## src/rtl/comp_move_engine.sv

```systemverilog
// Computer-opponent move generator: snapshots the board on start, scans the eight
// winning lines for a computer win, then a player block, then falls back to a fixed preference.
module comp_move_engine #(
  parameter logic [1:0] COMP_CODE    = 2'b10,
  parameter logic [1:0] PLYR_CODE    = 2'b01,
  parameter bit         ENABLE_BLOCK = 1'b1
) (
  input  logic        clk,
  input  logic        reset,
  input  logic        start,
  input  logic [17:0] board,
  output logic        busy,
  output logic        move_valid,
  output logic [3:0]  move_pos,
  output logic [1:0]  move_kind,
  output logic        no_move
);

  typedef enum logic [2:0] {
    IDLE,
    SCAN_WIN,
    SCAN_BLOCK,
    PICK,
    DONE
  } state_t;

  localparam logic [1:0] KIND_WIN   = 2'd0;
  localparam logic [1:0] KIND_BLOCK = 2'd1;
  localparam logic [1:0] KIND_PICK  = 2'd2;
  localparam logic [1:0] KIND_NONE  = 2'd3;

  state_t      r_state, w_next;
  logic [17:0] r_snap;
  logic [2:0]  r_idx, w_idx_nxt;
  logic [3:0]  r_pos, w_pos_nxt;
  logic [1:0]  r_kind, w_kind_nxt;
  logic        r_busy, r_valid, r_nomove;

  logic [3:0]  w_a, w_b, w_c;
  logic [1:0]  w_ca, w_cb, w_cc, w_code;
  logic        w_hit;
  logic [3:0]  w_hit_pos;
  logic        w_pick_found;
  logic [3:0]  w_pick_pos;

  function automatic logic [1:0] cell_of(input logic [17:0] b, input logic [3:0] p);
    return b[2*int'(p) +: 2];
  endfunction

  // Cells of each winning line, packed as {a, b, c}.
  function automatic logic [11:0] line_cells(input logic [2:0] idx);
    unique case (idx)
      3'd0: return {4'd0, 4'd1, 4'd2};
      3'd1: return {4'd3, 4'd4, 4'd5};
      3'd2: return {4'd6, 4'd7, 4'd8};
      3'd3: return {4'd0, 4'd3, 4'd6};
      3'd4: return {4'd1, 4'd4, 4'd7};
      3'd5: return {4'd2, 4'd5, 4'd8};
      3'd6: return {4'd0, 4'd4, 4'd8};
      3'd7: return {4'd2, 4'd4, 4'd6};
    endcase
  endfunction

  function automatic logic [3:0] pref_cell(input logic [3:0] i);
    case (i)
      4'd0:    return 4'd4;
      4'd1:    return 4'd0;
      4'd2:    return 4'd2;
      4'd3:    return 4'd6;
      4'd4:    return 4'd8;
      4'd5:    return 4'd1;
      4'd6:    return 4'd3;
      4'd7:    return 4'd5;
      default: return 4'd7;
    endcase
  endfunction

  // Line evaluation: the same comparator serves both scans, only the mark changes.
  always_comb begin
    {w_a, w_b, w_c} = line_cells(r_idx);
    w_ca      = cell_of(r_snap, w_a);
    w_cb      = cell_of(r_snap, w_b);
    w_cc      = cell_of(r_snap, w_c);
    w_code    = (r_state == SCAN_BLOCK) ? PLYR_CODE : COMP_CODE;
    w_hit     = 1'b0;
    w_hit_pos = w_a;
    if (w_ca == 2'b00 && w_cb == w_code && w_cc == w_code) begin
      w_hit     = 1'b1;
      w_hit_pos = w_a;
    end else if (w_cb == 2'b00 && w_ca == w_code && w_cc == w_code) begin
      w_hit     = 1'b1;
      w_hit_pos = w_b;
    end else if (w_cc == 2'b00 && w_ca == w_code && w_cb == w_code) begin
      w_hit     = 1'b1;
      w_hit_pos = w_c;
    end
  end

  always_comb begin
    w_pick_found = 1'b0;
    w_pick_pos   = 4'hF;
    for (int unsigned i = 0; i < 9; i++) begin
      if (!w_pick_found && cell_of(r_snap, pref_cell(4'(i))) == 2'b00) begin
        w_pick_found = 1'b1;
        w_pick_pos   = pref_cell(4'(i));
      end
    end
  end

  always_comb begin
    w_next     = r_state;
    w_idx_nxt  = r_idx;
    w_pos_nxt  = r_pos;
    w_kind_nxt = r_kind;
    unique case (r_state)
      IDLE: begin
        if (start) begin
          w_next    = SCAN_WIN;
          w_idx_nxt = 3'd0;
        end
      end
      SCAN_WIN: begin
        if (w_hit) begin
          w_pos_nxt  = w_hit_pos;
          w_kind_nxt = KIND_WIN;
          w_next     = DONE;
        end else if (r_idx == 3'd7) begin
          w_idx_nxt = 3'd0;
          w_next    = ENABLE_BLOCK ? SCAN_BLOCK : PICK;
        end else begin
          w_idx_nxt = r_idx + 3'd1;
        end
      end
      SCAN_BLOCK: begin
        if (w_hit) begin
          w_pos_nxt  = w_hit_pos;
          w_kind_nxt = KIND_BLOCK;
          w_next     = DONE;
        end else if (r_idx == 3'd7) begin
          w_idx_nxt = 3'd0;
          w_next    = PICK;
        end else begin
          w_idx_nxt = r_idx + 3'd1;
        end
      end
      PICK: begin
        w_pos_nxt  = w_pick_pos;
        w_kind_nxt = w_pick_found ? KIND_PICK : KIND_NONE;
        w_next     = DONE;
      end
      DONE: begin
        w_next = IDLE;
      end
      default: begin
        w_next = IDLE;
      end
    endcase
  end

  // Status outputs are registered off the next state so they line up with r_state.
  always_ff @(posedge clk or posedge reset) begin
    if (reset) begin
      r_state  <= IDLE;
      r_snap   <= '0;
      r_idx    <= '0;
      r_pos    <= '0;
      r_kind   <= '0;
      r_busy   <= 1'b0;
      r_valid  <= 1'b0;
      r_nomove <= 1'b0;
    end else begin
      r_state  <= w_next;
      r_idx    <= w_idx_nxt;
      r_pos    <= w_pos_nxt;
      r_kind   <= w_kind_nxt;
      r_busy   <= (w_next != IDLE);
      r_valid  <= (w_next == DONE);
      r_nomove <= (w_next == DONE) && (w_kind_nxt == KIND_NONE);
      if (r_state == IDLE && start) begin
        r_snap <= board;
      end
    end
  end

  assign busy       = r_busy;
  assign move_valid = r_valid;
  assign move_pos   = r_pos;
  assign move_kind  = r_kind;
  assign no_move    = r_nomove;

endmodule
```

## config.mk

```make
export PLATFORM = ihp-sg13g2
export DESIGN_NAME = comp_move_engine
export DESIGN_NICKNAME = d
export VERILOG_FILES = /design/src/rtl/comp_move_engine.sv
export SDC_FILE = /design/constraint.sdc
export NUM_CORES = 1
export LEC_CHECK = 0
export BUFFER_PORTS_ARGS = -buffer_cell sg13g2_buf_2
export CORE_UTILIZATION = 59
export DETAILED_ROUTE_END_ITERATION = 10
export GPL_TIMING_DRIVEN = 0
export PLACE_DENSITY = 0.82
export RECOVER_POWER = 25
export SYNTH_ARGS = -nofsm -noshare
export SYNTH_HDL_FRONTEND = slang
export SYNTH_SLANG_ARGS = --single-unit
```

## constraint.sdc

```tcl
create_clock -name clk -period 2 [get_ports clk]
set_input_delay 0.2 -clock clk [delete_from_list [all_inputs] [get_ports clk]]
set_output_delay 0.2 -clock clk [all_outputs]
set_load 0.05 [all_outputs]
```

## Yosys cells after proc, flatten, opt, wreduce, memory -nomap -nowiden

Memory sizes are Yosys's and may differ from the RTL's.
Index checks and enable logic that the tools add are counted.

| storage, ports and cells | value |
|---|---|
| bits in registers | 33 |
| latch bits | 0 |
| bits in writable memories | 0 |
| memory bits (read-only) | 80 |
| bits of input ports | 21 |
| output and inout bits | 9 |
| logic and storage cells | 109 |
| memories | 1 |

| cells by class | value |
|---|---|
| add/sub/neg operators | 1 |
| multipliers | 0 |
| divide/modulo/power cells | 0 |
| order comparisons | 0 |
| eq/ne operators | 12 |
| shift-type cells | 3 |
| muxes and demuxes | 41 |
| bitwise operators | 0 |
| reduce and logical (&&, ||, !) cells | 43 |

Memory list:

| memory | depth | width | rd ports | clocked after memory_dff | write ports | RTL line | RTL |
|---|---|---|---|---|---|---|---|
| (name not given) | 8 | 10 | 1 | 0 | 0 | 52 | `unique case (idx)` |

Operator list:

| kind | number |
|---|---|
| indexed part select 18 x 6 -> 2 bit | 3 |
| two-way mux 4 bit | 13 |
| logical NOT 2 bit | 12 |
| two-way mux 3 bit | 8 |
| logical AND 1 bit | 16 |
| two-way mux 1 bit | 13 |
| case mux 3 bit (4 select lines) | 1 |
| logical NOT 1 bit | 8 |
| case mux 4 bit (2 select lines) | 1 |
| == test 2 bit | 3 |
| == test 3 x 2 -> 1 bit, second input constant | 2 |
| == test 3 bit, second input constant | 2 |
| two-way mux 2 bit | 3 |
| case mux 2 bit (3 select lines) | 1 |
| case mux 3 bit (2 select lines) | 1 |
| != test 2 bit, second input constant | 2 |
| nonzero test 2 bit | 2 |
| adder 3 x 1 -> 3 bit, second input constant | 1 |
| == test 3 x 1 -> 1 bit, second input constant | 1 |
| logical NOT 3 bit | 1 |
| AND reduction 3 bit | 1 |
| nonzero test 3 bit | 1 |
| == test 2 bit, second input constant | 1 |
| != test 2 x 1 -> 1 bit, second input constant | 1 |
| other kinds (2) | 2 |

## Longest topological paths before layout

Gate-level depths: netlist of the first run.

| logic depth | value |
|---|---|
| word-level depth | 30 |
| depth in mapped cells | 12 |
| depth with buffers taken out | 9 |

## Worst setup path before layout of the first run

OpenSTA, ideal clock, no wires.

| timing | value |
|---|---|
| path type | reg-to-reg |
| from | reg r_state[2] |
| to | reg r_pos[1] (netlist: move_pos[1]) |
| library setup time | 0.117 ns |
| arrival | 1.626 ns |
| data required time | 1.883 ns |
| setup slack | 0.258 ns |
| stages on the path, launching flop included | 11 |
| buffers on the path | 1 |
| clock period less this slack | 1.742 ns |
| cell sequence | dfrbpq_1 > buf_2 > nor2b_1 > nand2_1 > or4_1 > a221oi_1 > a22oi_1 > o21ai_1 > a21oi_1 > or4_1 > and2_1 |

| between the ends | value |
|---|---|
| longest elaborated chain between the ends | 10 |
| elaborated cells on any way between the ends | 25 |
| classes of those cells | eq/ne (7); mux (9); reduce/logical (9) |

Ends and longest elaborated chain:

| element | RTL line | RTL |
|---|---|---|
| from (decl) | 32 | `state_t r_state, w_next;` |
| from (signal assigned) | 172 | `r_state <= w_next;` |
| == test 3 x 2 -> 1 bit | 84, 115 |  |
| two-way mux 2 bit | 84 | `w_code = (r_state == SCAN_BLOCK) ? PLYR_CODE : COMP_CODE;` |
| == test 2 bit | 90, 93 |  |
| logical AND 1 bit (2 in series) | 93 | `end else if (w_cc == 2'b00 && w_ca == w_code && w_cb == w_code) begin` |
| two-way mux 4 bit or two-way mux 1 bit (tied branches) | 93 |  |
| two-way mux 4 bit or two-way mux 1 bit (tied branches) | 90 | `end else if (w_cb == 2'b00 && w_ca == w_code && w_cc == w_code) begin` |
| two-way mux 4 bit or two-way mux 1 bit (tied branches) | 87 | `if (w_ca == 2'b00 && w_cb == w_code && w_cc == w_code) begin` |
| two-way mux 4 bit or != test 2 x 1 -> 1 bit (tied branches) | -- |  |
| case mux 4 bit (2 select lines) or AND reduction 2 bit (tied branches) | -- |  |
| to (signal assigned) | 174 | `r_pos <= w_pos_nxt;` |
| to (decl) | 35 | `logic [3:0] r_pos, w_pos_nxt;` |

Several ways; a longest one is shown, not always the timed one. The select of a mux whose other input is x is not followed.
A chain may end at the register's enable or synchronous reset.

## Final worst setup path of the first run

| timing | value |
|---|---|
| from | reg r_idx[0] |
| to | reg r_busy (netlist: busy) |

| between the ends | value |
|---|---|
| longest elaborated chain between the ends | 11 |
| elaborated cells on any way between the ends | 26 |
| classes of those cells | eq/ne (4); shift (3); mux (8); reduce/logical (10); memory (1) |

Ends and longest elaborated chain:

| element | RTL line | RTL |
|---|---|---|
| from (decl) | 34 | `logic [2:0] r_idx, w_idx_nxt;` |
| from (signal assigned) | 173 | `r_idx <= w_idx_nxt;` |
| memory read (8 x 10 bit) | -- |  |
| indexed part select 18 x 6 -> 2 bit | 47 | `return b[2*int'(p) +: 2];` |
| == test 2 bit or logical NOT 2 bit (tied branches) | 90, 93 |  |
| logical AND 1 bit (2 in series) | 93 |  |
| two-way mux 1 bit | 93 |  |
| two-way mux 1 bit | 90 |  |
| two-way mux 1 bit | 87 |  |
| two-way mux 3 bit, on equally long branches | 135, 123 |  |
| case mux 3 bit (4 select lines) * | 115 | `unique case (r_state)` |
| named net w_next[2] | 32 |  |
| nonzero test 3 bit * | 176 | `r_busy <= (w_next != IDLE);` |
| to (signal assigned) | 176 |  |
| to (decl) | 37 | `logic r_busy, r_valid, r_nomove;` |

Mark *: on every way through the listed nets, which the timed path passes. The rest lies on a longest branch.

==> results of run 1 <==
-- registers in the layout, indices dropped and copies added (netlist names) --
signal and flops:
r_snap 18, move_pos 4, r_idx 3, r_state 3, move_kind 2, busy 1, no_move 1
-- where the power goes --
part,total (µW),internal (µW),switching [µW]
Combinational,2650,1290,1360
Clock,315,164,150
Sequential,1480,1290,192
Total,4440,2740,1700
-- layout by cell type, fill, tap and decap left out --
cell | netlist | final
nand2_1 | 25 | 23
inv_2 | 1 | 1
and2_1 | 8 | 7
mux2_1 | 31 | 31
nor3_2 | 2 | 6
or3_1 | 3 | 3
nor4_1 | 6 | 3
dfrbpq_2 | 0 | 1
a21o_1 | 8 | 8
nor3_1 | 13 | 9
o21ai_1 | 15 | 15
a21oi_1 | 11 | 7
buf_4 | 1 | 11
nor2_1 | 29 | 28
a221oi_1 | 9 | 9
or4_1 | 4 | 4
nand3_1 | 5 | 5
nand2b_1 | 8 | 7
nand2b_2 | 0 | 1
nand3b_1 | 1 | 1
nand2_2 | 1 | 3
nor2b_2 | 1 | 3
inv_1 | 10 | 10
or2_1 | 5 | 5
buf_1 | 4 | 31
a22oi_1 | 7 | 7
nor4_2 | 2 | 5
dfrbpq_1 | 32 | 31
buf_2 | 2 | 35
buf_8 | 1 | 8
buf_16 | 3 | 4
a21oi_2 | 0 | 4
nor2b_1 | 10 | 8
xnor2_1 | 1 | 1
nor2_2 | 3 | 4
and2_2 | 0 | 1
and4_1 | 3 | 3
-- layer usage --
layer	GRT usage (%)	vias up	part of all wire (%)
Metal1	-	1132	-
Metal2	24.6	1017	48
Metal3	13.6	186	41
Metal4	0.134	12	11
Metal5	0	-	0.67
-- worst paths after layout --
path | from | end | slack (ps)
min in group asynchronous | reset | r_snap[7] | 370
min reg2reg | move_kind[1] | move_kind[1] | 300
min | board[17] | r_snap[17] | 160
max in group asynchronous | reset | r_snap[10] | 1030
max reg2reg | r_idx[0] | busy | 20
max | r_idx[0] | busy | 20
-- stage by stage --
| stage | util [%] | cell area (µm²) |
|---|---|---|
| after floorplan | - | 4160 |
| after global placement | 66.7 | 4420 |
| after detailed placement | 68.3 | 4530 |
| after CTS | 72.6 | 4810 |
| after global routing | 77.2 | 5120 |
| final | 77.2 | 5120 |
-- cell families after synthesis --
group | after synthesis | share of synthesized area (%)
AOI/OAI and AO/OA | 50 | 13.1
and+or+nand+nor | 129 | 28.5
xor gates and xnor gates | 1 | 0.349
DFF | 32 | 37.7
muxes | 31 | 13.5
buffers and inverters | 22 | 6.81
-- layout make-up --
cell class	count	share of cell area [%]
Sequential cell	32	30.7
Inverter	11	1.20
Timing Repair Buffer	69	13.8
Clock buffer	9	2.55
Multi-Input combinational cell	211	47.2
Buffer	11	4.61
-- repair_timing --
| action | CTS | global route |
|---|---|---|
| gates cloned | 0 | 0 |
| pin swaps | 18 | 22 |
| endpoints found under the setup margin | 13 | 12 |
| setup buffers | 10 | 15 |
| gates resized for setup | 15 | 24 |
| hold buffers | 0 | 0 |
==> metrics.md, run 1 <==
| Metric | Value |
|---|---|
| Final TNS setup | 0 ps |
| Hold depth | 2 |
| Die height | 119 µm |
| Wire per inst | 27.8 µm |
| Crit path max-delay family | simple AND/OR/NAND/NOR gates |
| CTS Buf Count | 9 |
| Synth Flop Type | dfrbpq_1 |
| CP Data Required Time | 2100 ps |
| MaxCap Viol Count | 0 |
| Worst Path Buf+Inv | 5 |
| Inserted tap cell count | 0 |
| Filler cells | 282 |
| Area of the die | 14200 µm² |
| Final wirelength | 9530 µm |
| Chip Width | 119 µm |
| Critical path's slowest cell | o21ai_1 |
| Clock Skew | 7.54 ps |
| CTS tree | built |
| Setup ws final | 19.3 ps |
| Sequential Area | 1570 µm² |
| Ports | 30 |
| Yosys top cell area share | 37.7% |
| Metal2 WL | 4550 µm |
| RSZ-0062 raised after global routing | true |
| Initial antenna violation count | 0 |
| CTS H-tree lvls | 3 |
| Fin. Hold Viols | 0 |
| Number of cells on the critical path | 14 |
| Most frequent cell after synthesis | dfrbpq_1 |
| Initial core utilization | 62.7% |
| Crit Path Max Fanout | 8 |
| Clock latency on the worst-skew pair | 230 ps |
| Yosys top cell by area | dfrbpq_1 |
| DR vias/cell | 6.84 |
| Vias after detailed routing | 2347 |
| Final period util | 99.0% |
| Critical Path AT | 2080 ps |
| Post-Layout Cell Count | 343 |
| Ys Warns | 1 |
| Largest cells by area after synthesis | dfrbpq_1 38%, mux2_1 14%, nor2_1 5.1% |
| Final setup viols | 0 |
| Power Dens Cells | 868 nW/µm² |
| Top cells by count, synth | 32 x dfrbpq_1, 31 x mux2_1, 29 x nor2_1, 25 x nand2_1, 15 x o21ai_1 |
| Ant diodes | 0 |
| Flops & latches, synth | 32 |
| Metal3 wire len | 3890 µm |
| Vias in the first global route | 2225 |
| Drt first pass iters | 5 |
| Largest net degree at the start of global routing | 9 |
| Fmax | 505 MHz |
| Routed wl Metal4 | 1030 µm |
| Syn nets | 286 |
| Fin nets | 366 |
| Power, Total | 4440 µW |
| Status | complete, no violations |
| Post-synthesis cell area | 4160 µm² |
| Place WS | -357 ps |
| Gpl congestion | 0.484 |
| Area occupied by multi-input gates | 2420 µm² |
| CP startpoint kind | flop |
| Fraction of layout cells with a size suffix above 1 | 25.4% |
| Slew @ Worst Pin | 344 ps |
| Static Leak | 0.134 µW |
| Seq/Total Area, Yosys | 37.7% |
| CP Class | reg2reg |
| Clk sinks | 32 |
| Synth Instances | 265 |
| CP most frequent cell | buf_16 |
| Hold Path Class | in2reg |
| Clk slew on worst S/H paths | 40 ps |
| DP HPWL | 6690 µm |
| Total GRT Usage | 9.24% |
| DRC viols | 0 |
| Critical Path Sink Type | flop |
| DR iter-0 viols | 303 |
| Remaining global-route overflow | 0 |
| Longest Clk Path Bufs | 2 |
| Placed Cells | 309 |
| Minimum clock period | 1980 ps |
| Mean Syn Cell Area | 15.7 µm² |
| CORE AREA | 6630 µm² |
| Clock root buffer | buf_4 |
| Slew Viols, Final | 0 |
| Hold WS | 160 ps |
| # rows | 21 |
| Max stage delay on crit path | 210 ps |
| P&R area growth vs syn | 23.1% |
| Worst path cell trace | buf_16, buf_16, buf_16, nand2b_1, a221oi_1, or3_1, a221oi_1, o21ai_1, buf_1, a21oi_2, nor4_2, nor2_2, buf_1, nand2b_1 |
| Post-route ant nets | 0 |
| Max-fanout violation count | 0 |
| First-pass GRT wire length | 14300 µm |
| Worst reg-to-reg path cell count | 14 |
| PortBufs | 29 |
| Yosys cell types | 33 |
| Peak supply drop | 8.01 mV |
| Headroom to the max-slew limit | 86.3% |
No activity file was read; power rests on OpenSTA's default activity.
==> run 2: changes to the inputs <==
--- a/config.mk
+++ b/config.mk
@@ -9,6 +9,7 @@
 export CORE_UTILIZATION = 59
 export DETAILED_ROUTE_END_ITERATION = 10
 export GPL_TIMING_DRIVEN = 0
+export MAX_ROUTING_LAYER = Metal4
 export PLACE_DENSITY = 0.82
 export RECOVER_POWER = 25
 export SYNTH_ARGS = -nofsm -noshare
==> run 2 against run 1 <==
Design area rose by 0.64%. Critical path depth did not move. Sequential power barely moved. First-iteration DRC count rose by 9.6%. Hold slack improved by 1.6 ps. Clock skew barely moved. Utilization rose by 0.49 points. Critical path type unchanged.
==> metrics.md, run 2 (synthesis gave the netlist of run 1 again) <==
| Metric | Value |
|---|---|
| Clk sinks | 32 |
| Critical path's slowest cell | nor4_2 |
| Final setup viols | 0 |
| Leading cell type in the layout, fill and taps excluded | buf_2 |
| Largest net degree at the start of global routing | 9 |
| Crit path max-delay family | simple AND/OR/NAND/NOR gates |
| Final wirelength | 9470 µm |
| Die height | 119 µm |
| Biggest register | r_snap |
| Longest Clk Path Bufs | 2 |
| Ports | 30 |
| Initial core utilization | 62.7% |
| Slew @ Worst Pin | 367 ps |
| Drt first pass iters | 5 |
| Max stage delay on crit path | 210 ps |
| RSZ-0062 raised after global routing | true |
| Total GRT Usage | 12.8% |
| Clock latency on the worst-skew pair | 220 ps |
| Fmax | 513 MHz |
| Power Dens Cells | 867 nW/µm² |
| Crit Path Max Fanout | 8 |
| Chip Width | 119 µm |
| CTS Hold Bufs | 0 |
| CP Data Required Time | 2100 ps |
| Worst path cell trace | buf_16, buf_16, buf_16, nand2b_1, a221oi_1, or3_1, a221oi_1, o21ai_1, buf_1, a21oi_1, nor4_2, nor2_2, buf_1, nand2b_1 |
| Wire per inst | 27.4 µm |
| Peak supply drop | 8.88 mV |
| Gpl congestion | 0.597 |
| Ant diodes | 0 |
| CP startpoint | r_idx[0] |
| Critical Path Sink Type | flop |
| DP HPWL | 6690 µm |
| Max reg flops | 18 |
| CTS H-tree lvls | 3 |
| CTS tree | built |
| Clock Skew | 7.45 ps |
| Post-route ant nets | 0 |
| Final TNS setup | 0 ps |
| Post-route cell area | 5150 µm² |
| Clk slew on worst S/H paths | 40 ps |
| Max-fanout violation count | 0 |
| Filler cells | 275 |
| Headroom to the max-slew limit | 85.4% |
| Final period util | 97.5% |
| Critical Path AT | 2050 ps |
| Static Leak | 0.134 µW |
| Worst Path Buf+Inv | 5 |
| PortBufs | 29 |
| MaxCap Viol Count | 0 |
| Vias after detailed routing | 2340 |
| GR Layer Usage Metal4 | 0.302% |
| Hold Path Class | in2reg |
| CP Class | reg2reg |
| Area of the die | 14200 µm² |
| Inserted tap cell count | 0 |
| Vias in the first global route | 2241 |
| Placed Area | 4530 µm² |
| CTS Buf Count | 9 |
| Metal2 GRT Util | 23.8% |
| Slew Viols, Final | 0 |
| Fin nets | 368 |
| Status | complete, no violations |
| Hold wc startpoint | board[17] |
| DR vias/cell | 6.78 |
| Remaining global-route overflow | 0 |
| # rows | 21 |
| CP startpoint kind | flop |
| DRC viols | 0 |
| CORE AREA | 6630 µm² |
| Commonest cells after routing, fill and taps aside | 35 x buf_2, 33 x buf_1, 31 x mux2_1 |
| Fraction of layout cells with a size suffix above 1 | 24.6% |
| P&R area growth vs syn | 23.9% |
| Reg-to-reg startpoint | r_idx[0] |
| Grt peak-use layer | Metal2 |
| CP most frequent cell | buf_16 |
| DR iter-0 viols | 332 |
| Metal3 Use GR | 14.1% |
| Minimum clock period | 1950 ps |
| Initial antenna violation count | 0 |
| First-pass GRT wire length | 14300 µm |
| Fin. Hold Viols | 0 |
| Clock root buffer | buf_4 |
==> run 2: layer usage <==
metal	wire, µm	part of all wire [%]	up-vias
Metal5	0	0	-
Metal4	1090	12	0
Metal3	3900	41	186
Metal2	4480	47	1018
Metal1	-	-	1136
==> run 2: worst reg2reg max path, stage by stage, from the launching register on <==
cell      delay (ps)
dfrbpq_2         200
buf_16            80
buf_16            60
buf_16            70
nand2b_1          70
a221oi_1         180
or3_1            170
a221oi_1         110
o21ai_1          170
buf_1            130
a21oi_1           90
nor4_2           210
nor2_2           120
buf_1             90
nand2b_1          70
==> run 2: path summary, 6_finish.rpt <==
| path | end | slack (ps) | cells after the start |
|---|---|---|---|
| max | busy | 50 | 14 |
| min | r_snap[17] | 160 | 2 |
| max reg2reg | busy | 50 | 14 |
| min reg2reg | move_kind[1] | 300 | 2 |
| max in group asynchronous | r_snap[10] | 1050 | 5 |
| min in group asynchronous | r_snap[7] | 370 | 3 |
==> run 2: timing repair <==
item | 4_1_cts | 5_1_grt
gates resized for setup | 15 | 24
cloned | 0 | 0
pin swaps | 18 | 27
setup endpoints to repair | 13 | 12
setup buffers | 10 | 17
==> run 2: report_power, final <==
| group | switching [µW] | total [µW] | internal [µW] |
|---|---|---|---|
| Clock | 148 | 312 | 164 |
| Combinational | 1350 | 2670 | 1320 |
| Sequential | 194 | 1490 | 1290 |
==> run 2: metrics by stage <==
| stage | utilization [%] | total power, µW | std cells | setup WS, ps | hold slack, ps |
|---|---|---|---|---|---|
| finish | 77.7 | 4470 | 345 | 49.3 | 162 |
| global route | 77.7 | 4740 | 345 | -59.0 | 132 |
| CTS | 72.6 | 4070 | 328 | 0.187 | 147 |
| detailed placement | 68.3 | 3600 | 309 | -357 | 297 |
| global placement | 66.7 | 3510 | 294 | 51.3 | 282 |
| floorplan | - | 3100 | 265 | 258 | 307 |
==> run 2: cell type report <==
cell class | count | area, µm² | share of cell area [%]
plain buffers | 11 | 245 | 4.75
repair buffers | 71 | 742 | 14.4
inverters | 11 | 61.7 | 1.20
clock buffers | 9 | 131 | 2.54
flip-flops and latches | 32 | 1570 | 30.5
multi-input cells | 211 | 2400 | 46.6
==> run 3: changes to the inputs <==
--- a/config.mk
+++ b/config.mk
@@ -6,11 +6,12 @@
 export NUM_CORES = 1
 export LEC_CHECK = 0
 export BUFFER_PORTS_ARGS = -buffer_cell sg13g2_buf_2
-export CORE_UTILIZATION = 59
+export CORE_UTILIZATION = 60
+export CTS_BUF_LIST = sg13g2_buf_4 sg13g2_buf_8
 export DETAILED_ROUTE_END_ITERATION = 10
 export GPL_TIMING_DRIVEN = 0
 export MAX_ROUTING_LAYER = Metal4
-export PLACE_DENSITY = 0.82
+export PLACE_DENSITY = 0.83
 export RECOVER_POWER = 25
 export SYNTH_ARGS = -nofsm -noshare
 export SYNTH_HDL_FRONTEND = slang
==> run 3 against run 2 <==
Design area decreased by 2.1%. Global-route usage decreased by 0.19 points. Hold slack improved by 5.8 ps. Sequential power about the same. Critical path depth decreased by 2. Clock skew decreased by 4.0 ps. Cell count decreased by 0.87%. Fmax increased by 0.13%. Critical path type unchanged.
==> metrics.md, run 3 (synthesis gave the netlist of run 1 again) <==
| Metric | Value |
|---|---|
| Status | complete, no violations |
| Initial antenna violation count | 0 |
| Vias in the first global route | 2207 |
| Fin nets | 365 |
| Max-fanout violation count | 0 |
| DR iter-0 viols | 251 |
| DP HPWL | 6810 µm |
| Inserted tap cell count | 0 |
| Post-Layout Cell Count | 342 |
| Ports | 30 |
| Clock root buffer | buf_4 |
| Final wirelength | 9240 µm |
| Placed Cells | 309 |
| Headroom to the max-slew limit | 86.3% |
| Filler cells | 289 |
| Final TNS setup | 0 ps |
| Power Dens Cells | 859 nW/µm² |
| Power, Total | 4340 µW |
| Vias after detailed routing | 2297 |
| CTS H-tree lvls | 3 |
| Leading cell type in the layout, fill and taps excluded | buf_2 |
| PortBufs | 29 |
| Max stage delay on crit path | 210 ps |
| Ant diodes | 0 |
| DR vias/cell | 6.72 |
| Drt first pass iters | 4 |
| Max reg flops | 18 |
| Clk slew on worst S/H paths | 40 ps |
| Crit Path Max Fanout | 8 |
| Fin. Hold Viols | 0 |
| Initial core utilization | 63.5% |
| Hold Path Class | in2reg |
| Longest Clk Path Bufs | 2 |
| Net Sw Frac | 38.4% |
| Fmax | 513 MHz |
| Slew Viols, Final | 0 |
| DRC viols | 0 |
| Commonest cells after routing, fill and taps aside | 34 x buf_2, 33 x buf_1, 31 x mux2_1, 31 x dfrbpq_1, 26 x nor2_1 |
| Gpl congestion | 0.611 |
| Biggest register | r_snap |
| Die height | 118 µm |
| CP Data Required Time | 2100 ps |
| Worst path cell trace | buf_4, buf_8, nor2b_2, mux2_1, or3_1, a221oi_1, a22oi_1, buf_2, nor2_2, nor3_2, nor2_1, mux2_1 |
| Share of power burned in registers | 34.2% |
| Slew @ Worst Pin | 343 ps |
| Remaining global-route overflow | 0 |
| P&R area growth vs syn | 21.3% |
| Pint | 2670 µW |
| Clock Skew | 3.44 ps |
| Clock power share | 7.0% |
| MaxCap Viol Count | 0 |
| CORE AREA | 6550 µm² |
| First-pass GRT wire length | 14100 µm |
| Total GRT Usage | 12.7% |
| Wire per inst | 27.0 µm |
| CTS Buf Count | 9 |
| Minimum clock period | 1950 ps |
| NetSw | 1670 µW |
| Clk sinks | 32 |
| CP most frequent cell | mux2_1 |
| CP Class | reg2reg |
| Peak supply drop | 8.98 mV |
| CP startpoint kind | flop |
| Area of the die | 14000 µm² |
| Final period util | 97.4% |
| Final setup viols | 0 |
| Post-route ant nets | 0 |
| Chip Width | 118 µm |
| Fraction of layout cells with a size suffix above 1 | 25.4% |
| # rows | 21 |
| Hold WS | 168 ps |
| Largest net degree at the start of global routing | 9 |
| CTS tree | built |
| Static Leak | 0.129 µW |
| Critical Path Sink Type | flop |
| Critical path's slowest cell | a221oi_1 |
| Comb power frac | 58.7% |
| Clock latency on the worst-skew pair | 220 ps |
| Critical Path AT | 2050 ps |
run 3: cell count changes in the layout (fill, tap and decap cells not counted), moves of 2 or more:
cell and delta:
buf_16 -3, inv_1 -2, inv_2 +2, nor2_1 -3
nor2_2 +3
run 3: layout make-up:
class	count	area, µm²	share of cell area, %
repair buffers	69	666	13.2
clock buffers	9	131	2.59
flip-flops and latches	32	1570	31.1
plain buffers	10	191	3.78
multi-input cells	211	2420	48.0
inverters	11	65.3	1.29
run 3: critical path, delay by kind of cell, from the launching register on:
kind | cells | cell delay [ps]
and+or+nand+nor | 5 | 700
AOI/OAI and AO/OA | 2 | 330
buffers and inverters | 3 | 300
muxes | 2 | 330
DFF | 1 | 180
run 3: final timing paths:
| path | cells after the start | slack (ps) | endpoint | from |
|---|---|---|---|---|
| max in group asynchronous | 5 | 1040 | r_snap[14] | reset |
| hold reg to reg | 2 | 300 | move_kind[1] | move_kind[1] |
| setup / recovery | 12 | 50 | r_idx[0] | r_idx[2] |
| setup reg to reg | 12 | 50 | r_idx[0] | r_idx[2] |
| hold / removal | 2 | 170 | r_snap[5] | board[5] |
| min in group asynchronous | 3 | 370 | r_state[1] | reset |
run 3: what timing repair did:
| action | 4_1_cts | 5_1_grt |
|---|---|---|
| setup buffers | 9 | 16 |
| hold buffers | 0 | 0 |
| pin swaps | 11 | 22 |
| gates resized for setup | 12 | 32 |
| endpoints found under the setup margin | 13 | 12 |
run 3: metrics by stage:
| step | cell area, µm² | utilization (%) | setup WS, ps |
|---|---|---|---|
| finish | 5050 | 77.0 | 51.9 |
| CTS | 4780 | 73.0 | 17.7 |
| global route | 5050 | 77.0 | -33.2 |
| floorplan | 4160 | - | 258 |
| detailed placement | 4530 | 69.1 | -376 |
| global placement | 4420 | 67.5 | 64.9 |
run 3: power by group through the flow:
| stage | Combinational [µW] | Clock, µW | Sequential (µW) |
|---|---|---|---|
| after floorplan | 1580 | 0 | 1510 |
| after global placement | 2030 | 0 | 1470 |
| after detailed placement | 2110 | 0 | 1480 |
| after CTS | 2230 | 317 | 1470 |
| after global routing | 2730 | 350 | 1520 |
| final | 2550 | 305 | 1480 |
run 3: per-layer routing:
metal | part of all wire [%] | track usage (%) | wire length (µm)
Metal5 | 0 | - | 0
Metal4 | 7.8 | 0.136 | 722
Metal2 | 51 | 23.8 | 4690
Metal3 | 41 | 13.7 | 3820
